[config.mk]
export PLATFORM = asap7
export DESIGN_NAME = wd_apb_mc_flat
export DESIGN_NICKNAME = d
export VERILOG_FILES = /design/src/rtl/wd_apb_mc_if.sv /design/src/rtl/wd_apb_mc.sv /design/src/flat_wrapper.sv
export SDC_FILE = /design/constraint.sdc
export NUM_CORES = 1
export LEC_CHECK = 0
export BUFFER_PORTS_ARGS = -buffer_cell BUFx4_ASAP7_75t_R
export CAP_MARGIN = 0
export CORE_ASPECT_RATIO = 0.75
export CORE_MARGIN = 0.75
export CORE_UTILIZATION = 40
export CORNER = BC
export DETAILED_ROUTE_END_ITERATION = 7
export GPL_TIMING_DRIVEN = 0
export PLACE_DENSITY_LB_ADDON = 0.2
export SYNTH_ARGS = -nofsm -noshare
export SYNTH_HDL_FRONTEND = slang
export SYNTH_SLANG_ARGS = --single-unit
export TNS_END_PERCENT = 20
[constraint.sdc]
# times in ps, capacitances in fF
create_clock -name pclk -period 220 [get_ports pclk]
set_input_delay 44 -clock pclk [delete_from_list [all_inputs] [get_ports pclk]]
set_output_delay 44 -clock pclk [all_outputs]
set_load 1 [all_outputs]
[src/rtl/wd_apb_mc_if.sv]
// APB3 slave bus for the multi-channel watchdog register block.
interface wd_apb_mc_if;
    logic        psel;
    logic        penable;
    logic        pwrite;
    logic [7:0]  paddr;
    logic [31:0] pwdata;
    logic [31:0] prdata;
    logic        pready;
    logic        pslverr;

    modport master (output psel, penable, pwrite, paddr, pwdata,
                    input  prdata, pready, pslverr);
    modport slave  (input  psel, penable, pwrite, paddr, pwdata,
                    output prdata, pready, pslverr);
endinterface

[src/rtl/wd_apb_mc.sv]
// APB3 control block for NCH watchdog channels: start/mode registers behind a
// two-key lock, feed pulses, sticky timeout status and a registered interrupt.
module wd_apb_mc #(
    parameter int          NCH       = 4,
    parameter int          DW        = 32,
    parameter logic [DW-1:0] RST_START = '1
) (
    input  logic              pclk,
    input  logic              prst_,
    wd_apb_mc_if.slave        apb,
    output logic [NCH-1:0]    flag,
    output logic [NCH-1:0]    update,
    output logic [2*NCH-1:0]  mode,
    output logic [DW*NCH-1:0] start_value,
    input  logic [NCH-1:0]    timeout,
    output logic              irq
);
    localparam logic [31:0] KEY1_VAL = 32'h1ACC_E551;
    localparam logic [31:0] KEY2_VAL = 32'hE1E1_E1E1;

    typedef enum logic [1:0] {LOCKED, KEY1, UNLOCKED} lock_t;

    lock_t                     r_state;
    logic [NCH-1:0][DW-1:0]    r_start;
    logic [NCH-1:0][1:0]       r_mode;
    logic [NCH-1:0]            r_flag, r_update, r_stat, r_en;
    logic                      r_irq;
    logic [31:0]               r_prdata;

    logic [3:0]  w_ch, w_off;
    logic        w_lock_a, w_stat_a, w_en_a, w_chm, w_prot, w_mapped, w_unl;
    logic        w_wr, w_rd_setup, w_eff;
    logic [NCH-1:0] w_w1c;
    logic [31:0] w_rdata;

    assign w_ch       = apb.paddr[7:4];
    assign w_off      = apb.paddr[3:0];
    assign w_lock_a   = apb.paddr == 8'hF0;
    assign w_stat_a   = apb.paddr == 8'hF4;
    assign w_en_a     = apb.paddr == 8'hF8;
    assign w_chm      = (32'(w_ch) < NCH) && (w_off == 4'h0 || w_off == 4'h4 || w_off == 4'h8);
    assign w_prot     = w_chm && (w_off != 4'h4);
    assign w_mapped   = w_lock_a || w_stat_a || w_en_a || w_chm;
    assign w_unl      = r_state == UNLOCKED;
    assign w_wr       = apb.psel && apb.penable && apb.pwrite;
    assign w_rd_setup = apb.psel && !apb.penable && !apb.pwrite;
    // The write that follows the first key is consumed by the lock sequence only.
    assign w_eff      = w_wr && (r_state != KEY1);
    assign w_w1c      = (w_eff && w_stat_a) ? apb.pwdata[NCH-1:0] : '0;

    assign apb.pready  = 1'b1;
    assign apb.pslverr = apb.psel && apb.penable &&
                         (!w_mapped || (apb.pwrite && w_prot && !w_unl));
    assign apb.prdata  = r_prdata;

    assign flag        = r_flag;
    assign update      = r_update;
    assign mode        = r_mode;
    assign start_value = r_start;
    assign irq         = r_irq;

    always_comb begin
        w_rdata = '0;
        if (w_lock_a)      w_rdata[0]       = w_unl;
        else if (w_stat_a) w_rdata[NCH-1:0] = r_stat;
        else if (w_en_a)   w_rdata[NCH-1:0] = r_en;
        else if (w_chm) begin
            for (int c = 0; c < NCH; c++) begin
                if (w_ch == 4'(c)) begin
                    if (w_off == 4'h0)      w_rdata[DW-1:0] = r_start[c];
                    else if (w_off == 4'h8) w_rdata[1:0]    = r_mode[c];
                end
            end
        end
    end

    always_ff @(posedge pclk or negedge prst_) begin
        if (!prst_) begin
            r_state  <= LOCKED;
            r_start  <= {NCH{RST_START}};
            r_mode   <= '0;
            r_flag   <= '0;
            r_update <= '0;
            r_stat   <= '0;
            r_en     <= '0;
            r_irq    <= 1'b0;
            r_prdata <= '0;
        end else begin
            r_flag   <= '0;
            r_update <= '0;
            r_irq    <= |(r_stat & r_en);
            // Timeout is OR'd after the clear so a coincident set wins.
            r_stat   <= (r_stat & ~w_w1c) | timeout;
            if (w_rd_setup) r_prdata <= w_rdata;
            if (w_wr) begin
                case (r_state)
                    LOCKED:   if (w_lock_a && apb.pwdata == KEY1_VAL) r_state <= KEY1;
                    KEY1:     r_state <= (w_lock_a && apb.pwdata == KEY2_VAL) ? UNLOCKED : LOCKED;
                    UNLOCKED: if (w_lock_a) r_state <= LOCKED;
                    default:  r_state <= LOCKED;
                endcase
            end
            if (w_eff) begin
                if (w_en_a) r_en <= apb.pwdata[NCH-1:0];
                for (int c = 0; c < NCH; c++) begin
                    if (w_chm && w_ch == 4'(c)) begin
                        if (w_off == 4'h0 && w_unl) begin
                            r_start[c]  <= apb.pwdata[DW-1:0];
                            r_update[c] <= 1'b1;
                        end
                        if (w_off == 4'h4) r_flag[c] <= 1'b1;
                        if (w_off == 4'h8 && w_unl) r_mode[c] <= apb.pwdata[1:0];
                    end
                end
            end
        end
    end
endmodule

[src/flat_wrapper.sv]
// flat-port wrapper written by rule: the top's interface ports become plain ports
module wd_apb_mc_flat 
#(
    parameter int          NCH       = 4,
    parameter int          DW        = 32,
    parameter logic [DW-1:0] RST_START = '1
)
  (pclk, prst_, flag, update, mode, start_value, timeout, irq, apb_psel, apb_penable, apb_pwrite, apb_paddr, apb_pwdata, apb_prdata, apb_pready, apb_pslverr);
  wd_apb_mc_if apb_i ();
  input  logic pclk;
  input  logic prst_;
  output logic [NCH-1:0] flag;
  output logic [NCH-1:0] update;
  output logic [2*NCH-1:0] mode;
  output logic [DW*NCH-1:0] start_value;
  input  logic [NCH-1:0] timeout;
  output logic irq;
  input wire logic [$bits(apb_i.psel)-1:0] apb_psel;
  input wire logic [$bits(apb_i.penable)-1:0] apb_penable;
  input wire logic [$bits(apb_i.pwrite)-1:0] apb_pwrite;
  input wire logic [$bits(apb_i.paddr)-1:0] apb_paddr;
  input wire logic [$bits(apb_i.pwdata)-1:0] apb_pwdata;
  output wire logic [$bits(apb_i.prdata)-1:0] apb_prdata;
  output wire logic [$bits(apb_i.pready)-1:0] apb_pready;
  output wire logic [$bits(apb_i.pslverr)-1:0] apb_pslverr;
  assign apb_i.psel = apb_psel;
  assign apb_i.penable = apb_penable;
  assign apb_i.pwrite = apb_pwrite;
  assign apb_i.paddr = apb_paddr;
  assign apb_i.pwdata = apb_pwdata;
  assign apb_prdata = apb_i.prdata;
  assign apb_pready = apb_i.pready;
  assign apb_pslverr = apb_i.pslverr;
  wd_apb_mc #(.NCH(NCH), .DW(DW), .RST_START(RST_START)) u_core (.pclk(pclk), .prst_(prst_), .apb(apb_i), .flag(flag), .update(update), .mode(mode), .start_value(start_value), .timeout(timeout), .irq(irq));
endmodule
==> flow_summary.ini, run 1 <==
[run_status]
status = complete, but fails checks
violations = setup timing

[floorplan]
core_area_sq_um = 343
io_pins = 228
initial_core_util = 0.407
die_x_um = 23.1
dieArea_sq_um = 408
rows = 59
dieHeight_um = 17.7

[sta]
rsz0062_at_grt = true
worstMarginPinSlew_ps = 203
period_minus_slack_ps = 241
clock_skew_ps = 3.98
max_freq_mhz = 4160
final.setup.worst_slack_ps = -20.6
slew_violations = 0
max_slew_margin = 0.365
setup_viol = 27
hold_viol = 0
period_share = 1.09

[cells_and_area]
final_cells = 1568
multiInputGateArea_sq_um = 54.9
area_growth_pct = 31.1
regArea_sq_um = 70.9
finish.instance_area_sq_um = 183
drive_gt1_frac = 0.356
antenna_cells = 0
final_util = 0.533
nNetsFinal = 1488
fill_cells = 1920

[placement]
io_buffers = 225
dp_hpwl_mm = 3.05
placed_cells = 1532
postPlaceCellArea_sq_um = 175
gp_congestion = 0.566

[drt]
vias = 11400
drcViolationCount = 0
m3_length_mm = 1.84
antenna_left = 0
top_layer = M5
wl_m2_mm = 1.59
wl_mm = 4.02
drtIter0Drc = 277
wl_m4_um = 478
wl_per_cell_um = 2.56
first_pass_iters = 3
vias_per_cell = 7.24

[synthesis]
syn_inst = 999
synth_seq_cells = 187
seq_area_frac_synth = 0.508
yosys_warnings = 1
syn_avg_cell_area_sq_um = 0.140
synth_cell_type_count = 35
syn_area_sq_um = 140

[power]
power.leakage_nw = 119
power_w = 0.00283
vdd_drop_max_v = 0.00815
pwr_density_cell_nw_per_um2 = 15400

[critical_path]
required_ps = 176
r2r-end = u_core.start_value[49]$_DFFE_PN1P_
reg2reg_from = u_core.r_state[1]$_DFFE_PN0P_
worst_setup_path_start_kind = flop
worstSetupPathType = reg2out
end_kind = output port
cp-endpoint = apb_pslverr
cp-startpoint = u_core.r_state[0]$_DFFE_PN0P_
r2r_slack_ps = -9
cp_max_fo = 2
ff2ff_path_depth = 8
arrival_ps = 197

[global_route]
grtUsageTotal = 0.119
overflow = 0
grt_pass1_wl_mm = 5.96
grt_max_degree = 73
first_global_vias = 10100

[clock_network]
clockBufferDepth = 2
cts.clk_slew.worst_paths_ps = 11
cts-root-buf = BUFx8
clkSinkCount = 187
cts.htree.levels = 4
cts_tree = built
clk_latency_ps = 60
cts-buffers-inserted = 17

[job]
drv_cap = 0

[min_path]
worstHoldPathType = in2reg
==> placed cells by master, fill, tap and decap left out, types with 6 or more instances in the layout <==
cell type / n
AND2x2: 75
AND3x1: 16
AND4x1: 6
AO21x1: 128
AO21x2: 20
AOI21x1: 36
BUFx16f: 19
BUFx2: 47
BUFx3: 16
BUFx4: 223
DFFASRHQNx1: 187
INVx1: 195
NAND2x1: 12
NOR2x1: 103
OA211x2: 28
OA21x2: 11
OA222x2: 28
OA22x2: 7
OR2x2: 11
OR3x1: 41
OR4x1: 8
TIEHIx1: 188
==> worst min-delay path by stage <==
stage	from	slack, ps	to	cells after the start
final	timeout[0]	3	u_core.r_stat[0]$_DFF_PN0_	2
after global routing	timeout[1]	0.3	u_core.r_stat[1]$_DFF_PN0_	2
after CTS	timeout[1]	0.3	u_core.r_stat[1]$_DFF_PN0_	2
after detailed placement	u_core.apb.prdata[24]$_DFFE_PN0P_	39	u_core.apb.prdata[24]$_DFFE_PN0P_	1
after global placement	u_core.apb.prdata[24]$_DFFE_PN0P_	39	u_core.apb.prdata[24]$_DFFE_PN0P_	1
after floorplan	prst_	18	u_core.start_value[0]$_DFFE_PN1P_	0
==> metal layers <==
layer  global-route usage  up-vias
M1                      -     3943
M2                  0.305     6349
M3                  0.221      918
M4                 0.0355      147
M5                 0.0256        0
M6                      0        0
M7                      0        -
==> cells in the mapped netlist, drive strengths merged <==
cell type  count  area [sq um]
INV          197          8.65
DFFASRHQN    187          70.9
AO21         148          13.2
NOR2         105          9.30
AND2          75          6.56
BUF           61          5.22
OR3           42          3.69
AOI21         36          4.20
OA211         28          3.27
OA222         28          4.90
AND3          18          1.59
NAND2         13          1.14
OA21          11          1.12
OR2           11         0.962
OR4            8         0.816
OA22           7          1.02
AND4           6         0.612
AND5           3         0.350
NOR3           3         0.481
OA33           3         0.437
AO221          2         0.292
AOI211         2         0.350
OAI21          2         0.233
AOI22          1         0.146
NAND3          1         0.160
TIEHI          1        0.0437
==> power breakdown <==
| part | switching, W | internal (W) | leakage, nW |
|---|---|---|---|
| Clock | 0.000520 | 0.000895 | 7.04 |
| Sequential | 0.0000331 | 0.00103 | 22.4 |
| Combinational | 0.000184 | 0.000161 | 89.1 |
==> flip-flops by register name (all words and copies together) (netlist names) <==
signal and cells:
u_core.apb.prdata 32, u_core.flag 4, u_core.irq 1, u_core.mode 8, u_core.r_en 4, u_core.r_stat 4
u_core.r_state 2, u_core.start_value 128, u_core.update 4
==> critical path: stages (launching register included) <==
cell and delay (ps):
DFFASRHQNx1 49, INVx3 8, OA21x2 16, AO21x1 13
AO221x1 18, AND3x1 19, BUFx4f 13
==> stage by stage <==
stage               setup slack (ps)  setup TNS (ps)  hold slack (ps)
floorplan                       7.61               0             18.2
global placement               -77.1          -11070             39.4
detailed placement             -36.3           -3802             39.5
CTS                            -26.2            -125            0.270
global route                   -27.8            -362            0.328
finish                         -20.6            -171             3.32
==> timing repair <==
item                       CTS  global route
cloned                       0             0
hold endpoints to repair     5             0
setup endpoints to repair   69            56
hold buffers                 3             0
pin swaps                    1             0
setup buffers                3             1
gates resized for setup      7             0
==> cell type report <==
| cell class | count | area share |
|---|---|---|
| buffer | 60 | 0.0282 |
| clock buffer | 26 | 0.0378 |
| clock inverter | 4 | 0.00167 |
| inverter | 197 | 0.0474 |
| multi-input combinational | 553 | 0.300 |
| sequential | 187 | 0.387 |
| tap | 118 | 0.0188 |
| tie | 188 | 0.0449 |
| timing repair buffer | 235 | 0.134 |
==> cells by family after synthesis <==
group | synth area share
other | 0.000313
AO/OA/AOI/OAI | 0.209
buffers and inverters | 0.0993
AND/OR/NAND/NOR | 0.184
flip-flops | 0.508
Note: power is estimated with default switching activity, not from simulation.
==> inputs of run 2 (changes only) <==
==> constraint.sdc (replaced) <==
# times in ps, capacitances in fF
create_clock -name pclk -period 220 [get_ports pclk]
set_input_delay 66 -clock pclk [delete_from_list [all_inputs] [get_ports pclk]]
set_output_delay 66 -clock pclk [all_outputs]
set_load 1 [all_outputs]
==> run 2 against run 1 <==
The run still ends with setup timing unresolved. Clock-buffer cell count decreased by 2. Routed wire length increased by 0.67%. Cell area increased by 0.37%. First-iteration DRC count increased by 20%. Critical endpoint unchanged. Via count increased by 1.3%.
==> flow_summary.ini, run 2 (synthesized netlist as in run 1, its figures left out) <==
[run_status]
status = complete, but fails checks
violations = setup timing

[clock_network]
cts.clk_slew.worst_paths_ps = 12
postCtsHoldBufs = 0
clk_latency_ps = 62
clkSinkCount = 187
clockBufferDepth = 2
cts-buffers-inserted = 17
cts-root-buf = BUFx8
cts.htree.levels = 4
cts_tree = built

[drt]
wl_mm = 4.04
wl_per_cell_um = 2.58
vias_per_cell = 7.33
antenna_left = 0
m3_length_mm = 1.85
wl_m2_mm = 1.61
wl_m4_um = 462
first_pass_iters = 4
vias = 11500
drcViolationCount = 0
drtIter0Drc = 333

[global_route]
grt_pass1_wl_mm = 5.96
grtUsageTotal = 0.119
grt_max_degree = 60
overflow = 0
first_global_vias = 10000

[cells_and_area]
final_util = 0.535
final_cell_mix = BUFx4 (223), INVx1 (194), TIEHIx1 (188), DFFASRHQNx1 (187), AO21x1 (128)
final_common_cell = BUFx4
largest_reg_flops = 128
antenna_cells = 0
area_growth_pct = 31.6
final_cells = 1569
drive_gt1_frac = 0.358
nNetsFinal = 1490

[power]
power_frac_seq = 0.383
power.leakage_nw = 120
pwr_density_cell_nw_per_um2 = 15200
pwr-share-clk = 0.494
switchingPower_w = 0.000741
power_w = 0.00279
netSwitchingFraction = 0.266
vdd_drop_max_v = 0.00948
combPwrFrac = 0.123
p_int_w = 0.00204

[floorplan]
io_pins = 228
initial_core_util = 0.407
rows = 59
die_x_um = 23.1
dieArea_sq_um = 408
dieHeight_um = 17.7
core_area_sq_um = 343

[placement]
io_buffers = 225
gp_congestion = 0.571
dp_hpwl_mm = 3.05
placed_cells = 1532

[critical_path]
cp_max_fo = 6
cp_top_family = simple AND/OR/NAND/NOR gates
arrival_ps = 199
cp_cell_sequence = BUFx4 > OR2x2 > OR3x2 > AO21x1 > AO221x1 > AND3x1 > BUFx4f
cpMaxStageDelayCell = OR3x2
cpPeakStageDelay_ps = 32
required_ps = 154
end_kind = output port
worstSetupPathType = in2out
path_buf_inv = 2
worst_setup_path_start_kind = input pin

[sta]
clock_skew_ps = 6.01
hold_viol = 0
final.setup.worst_slack_ps = -45.3
period_minus_slack_ps = 265
worstMarginPinSlew_ps = 152
max_freq_mhz = 3770
max_slew_margin = 0.525
period_share = 1.21
slew_violations = 0
rsz0062_at_grt = true
setup_viol = 3

[job]
drv_cap = 0

[min_path]
worstHoldPathType = in2async
## run 2: cell types whose count changed in the layout (fill, tap and decap cells not counted), sizes merged
cell,change
INV,+1
## run 2: worst paths after layout
check / slack (ps) / endpoint / cells past startpoint / from
min in group pclk: 26 / u_core.start_value[116]$_DFFE_PN1P_ / 2 / apb_pwdata[20]
max in group asynchronous: 39 / u_core.start_value[74]$_DFFE_PN1P_ / 3 / prst_
min reg2reg: 39 / u_core.apb.prdata[10]$_DFFE_PN0P_ / 1 / u_core.apb.prdata[10]$_DFFE_PN0P_
max reg2reg: -0.5 / u_core.start_value[120]$_DFFE_PN1P_ / 9 / u_core.r_state[1]$_DFFE_PN0P_
max: -45 / apb_pslverr / 7 / apb_paddr[0]
min: 4 / u_core.update[3]$_DFF_PN0_ / 1 / prst_
## run 2: layout make-up
| type | count | area (sq um) |
|---|---|---|
| Multi-Input combinational cell | 553 | 55.3 |
| Buffer | 60 | 5.51 |
| Clock inverter | 5 | 0.394 |
| Tap cell | 118 | 3.44 |
| Tie cell | 188 | 8.22 |
| Clock buffer | 24 | 6.55 |
| Inverter | 197 | 8.73 |
| Sequential cell | 187 | 70.9 |
| Timing Repair Buffer | 237 | 24.7 |
| Fill cell | 1868 | 159 |
## run 2: metal layers
layer,share of wire,vias up,GRT usage
M2,0.40,6427,0.309
M4,0.11,163,0.0313
M6,0,0,0
M5,0.029,4,0.0269
M1,-,3945,-
M3,0.46,969,0.219
M7,0,-,0
## run 2: power by group through the flow
stage | clock network [W] | logic [W] | registers [W]
6_report | 0.00138 | 0.000342 | 0.00107
5_1_grt | 0.00142 | 0.000359 | 0.00107
4_1_cts | 0.00138 | 0.000345 | 0.00107
3_5_place_dp | 0 | 0.000336 | 0.00109
3_3_place_gp | 0 | 0.000327 | 0.00109
2_1_floorplan | 0 | 0.000160 | 0.00108
## run 2: worst reg2reg max path: cells and delay by family, from the launching register on
kind / cells / stage delay [ps]
compound gates: 1 / 17
simple gates: 3 / 65
buf+inv: 5 / 92
flops: 1 / 43
## run 2: stage by stage
stage	hold slack (ps)	setup WS [ps]	area, sq um	TNS (ps)
final	4.28	-45.3	184	-46.1
after global routing	4.11	-50.2	184	-122
after CTS	4.51	-47.6	183	-47.6
after detailed placement	39.5	-58.3	175	-7520
after global placement	39.3	-101	174	-18046
after floorplan	37.2	-11.8	148	-795
## run 2: timing repair
item | in CTS | in global routing
setup endpoints to repair | 74 | 70
setup buffers | 3 | 5
gates cloned | 0 | 1
pin swaps | 3 | 4
resized for setup | 8 | 18
==> inputs of run 3 (changes only) <==
--- a/config.mk
+++ b/config.mk
@@ -12,7 +12,6 @@
 export CORE_UTILIZATION = 40
 export CORNER = BC
 export DETAILED_ROUTE_END_ITERATION = 7
-export GPL_TIMING_DRIVEN = 0
 export PLACE_DENSITY_LB_ADDON = 0.2
 export SYNTH_ARGS = -nofsm -noshare
 export SYNTH_HDL_FRONTEND = slang
==> run 3 against run 2 <==
The run still ends with setup timing unresolved. Routed wire length is 3.2% lower. Global-route usage is 0.23 points lower. Combinational power increased by 10%. Sequential power is essentially flat. Clock power about the same. Register-to-register slack got worse by 35 ps. Maximum frequency grew 2.3%. Largest cell class unchanged. Largest power group unchanged.
==> flow_summary.ini, run 3 (synthesized netlist as in run 1, its figures left out) <==
[cells_and_area]
antenna_cells = 0
final_cell_mix = BUFx4 (223), INVx1 (196), TIEHIx1 (188), DFFASRHQNx1 (187), AO21x1 (128)
finish.instance_area_sq_um = 186
area_growth_pct = 33.4
drive_gt1_frac = 0.367
largest_reg_flops = 128
fill_cells = 1812
final_common_cell = BUFx4
nNetsFinal = 1510
final_util = 0.543

[critical_path]
r2r-end = u_core.r_state[1]$_DFFE_PN0P_
cp_cell_sequence = INVx1 > OA21x2 > AO21x1 > AO221x1 > AND3x1 > BUFx4f
reg2reg_from = u_core.r_state[0]$_DFFE_PN0P_
worst_setup_path_start_kind = flop
arrival_ps = 193
end_kind = output port
cpMaxStageDelayCell = DFFASRHQNx1
ff2ff_path_depth = 13
required_ps = 154
worstSetupPathType = reg2out
cpPeakStageDelay_ps = 43
cp_max_fo = 2
r2r_slack_ps = -35

[run_status]
violations = setup timing
status = complete, but fails checks

[floorplan]
rows = 59
io_pins = 228
core_area_sq_um = 343
initial_core_util = 0.407
dieHeight_um = 17.7
dieArea_sq_um = 408
die_x_um = 23.1

[sta]
whs_ps = 6.38
max_freq_mhz = 3860
clock_skew_ps = 8.36
period_share = 1.18
final.setup.worst_slack_ps = -39.3
hold_viol = 0
setup_viol = 2
slew_violations = 0
max_slew_margin = 0.775
rsz0062_at_grt = true
worstMarginPinSlew_ps = 72.1
period_minus_slack_ps = 259

[clock_network]
cts-root-buf = BUFx8
clk_latency_ps = 63
cts.clk_slew.worst_paths_ps = 11
clockBufferDepth = 2
cts-buffers-inserted = 17
cts_tree = built
postCtsHoldBufs = 0
clkSinkCount = 187
cts.htree.levels = 4

[drt]
wl_m2_mm = 1.50
vias = 11300
wl_mm = 3.91
wl_m4_um = 474
first_pass_iters = 4
drcViolationCount = 0
vias_per_cell = 7.09
antenna_left = 0
drtIter0Drc = 248
m3_length_mm = 1.81
wl_per_cell_um = 2.46

[global_route]
overflow = 0
grt_pass1_wl_mm = 5.84
grt_max_degree = 35
first_global_vias = 10000
grtUsageTotal = 0.116

[power]
pwr_density_cell_nw_per_um2 = 15300
vdd_drop_max_v = 0.0113
power.leakage_nw = 124

[placement]
postPlaceCellArea_sq_um = 178
gp_congestion = 0.564
dp_hpwl_mm = 2.96
io_buffers = 226

[min_path]
worstHoldPathType = in2async

[job]
drv_cap = 0
==> run 3: worst max-delay path by stage <==
stage                                                     to                     startpoint
after floorplan           u_core.start_value[33]$_DFFE_PN1P_                     apb_pwrite
after global placement                           apb_pslverr                   apb_paddr[0]
after detailed placement                         apb_pslverr                   apb_paddr[0]
after CTS                                        apb_pslverr  u_core.r_state[0]$_DFFE_PN0P_
after global routing                             apb_pslverr  u_core.r_state[0]$_DFFE_PN0P_
final                                            apb_pslverr  u_core.r_state[0]$_DFFE_PN0P_
==> run 3: repair_timing <==
action,4_1_cts,5_1_grt
endpoints found under the setup margin,1,7
pin swaps,3,0
setup buffers,7,1
resized for setup,1,2
hold endpoints to repair,0,0
cloned,0,0
==> run 3: layout make-up <==
class,count,area [sq um],share of cell area
tie cells,188,8.22,0.0441
well taps,118,3.44,0.0185
flip-flops and latches,187,70.9,0.380
repair buffers,317,33.1,0.178
multi-input cells,553,54.9,0.295
clock inverters,11,1.01,0.00540
inverters,197,8.65,0.0464
clock buffers,21,6.12,0.0329
==> run 3: metrics by stage <==
step                      setup TNS (ps)  setup WS, ps  std cells  power (W)
after floorplan                     -795         -11.8       1186    0.00124
after CTS                          -70.8         -40.9       1591    0.00285
after global placement             -4141         -36.1       1552    0.00144
after global routing               -84.8         -46.3       1592    0.00291
final                              -74.5         -39.3       1592    0.00284
after detailed placement           -4176         -37.0       1552    0.00145
==> run 3: metal layers <==
layer / global-route usage / part of all wire / up-vias
M2: 0.293 / 0.38 / 6234
M5: 0.0291 / 0.030 / 0
M4: 0.0366 / 0.12 / 156
M6: 0 / 0 / 0
M3: 0.217 / 0.46 / 907
M1: - / - / 3989
M7: 0 / 0 / -
==> run 3: critical path: cells and delay by family (launching register included) <==
kind / cells / cell delay, ps
AND/OR/NAND/NOR: 1 / 19
flip-flops: 1 / 43
AO/OA/AOI/OAI: 3 / 48
buffers and inverters: 2 / 25
==> run 3: report_power, final <==
group / internal (W) / total (W) / switching [W] / leakage (nW)
clock network: 0.000827 / 0.00140 / 0.000572 / 6.90
registers: 0.00103 / 0.00107 / 0.0000341 / 22.4
logic: 0.000186 / 0.000377 / 0.000191 / 94.3
total: 0.00205 / 0.00284 / 0.000797 / 124
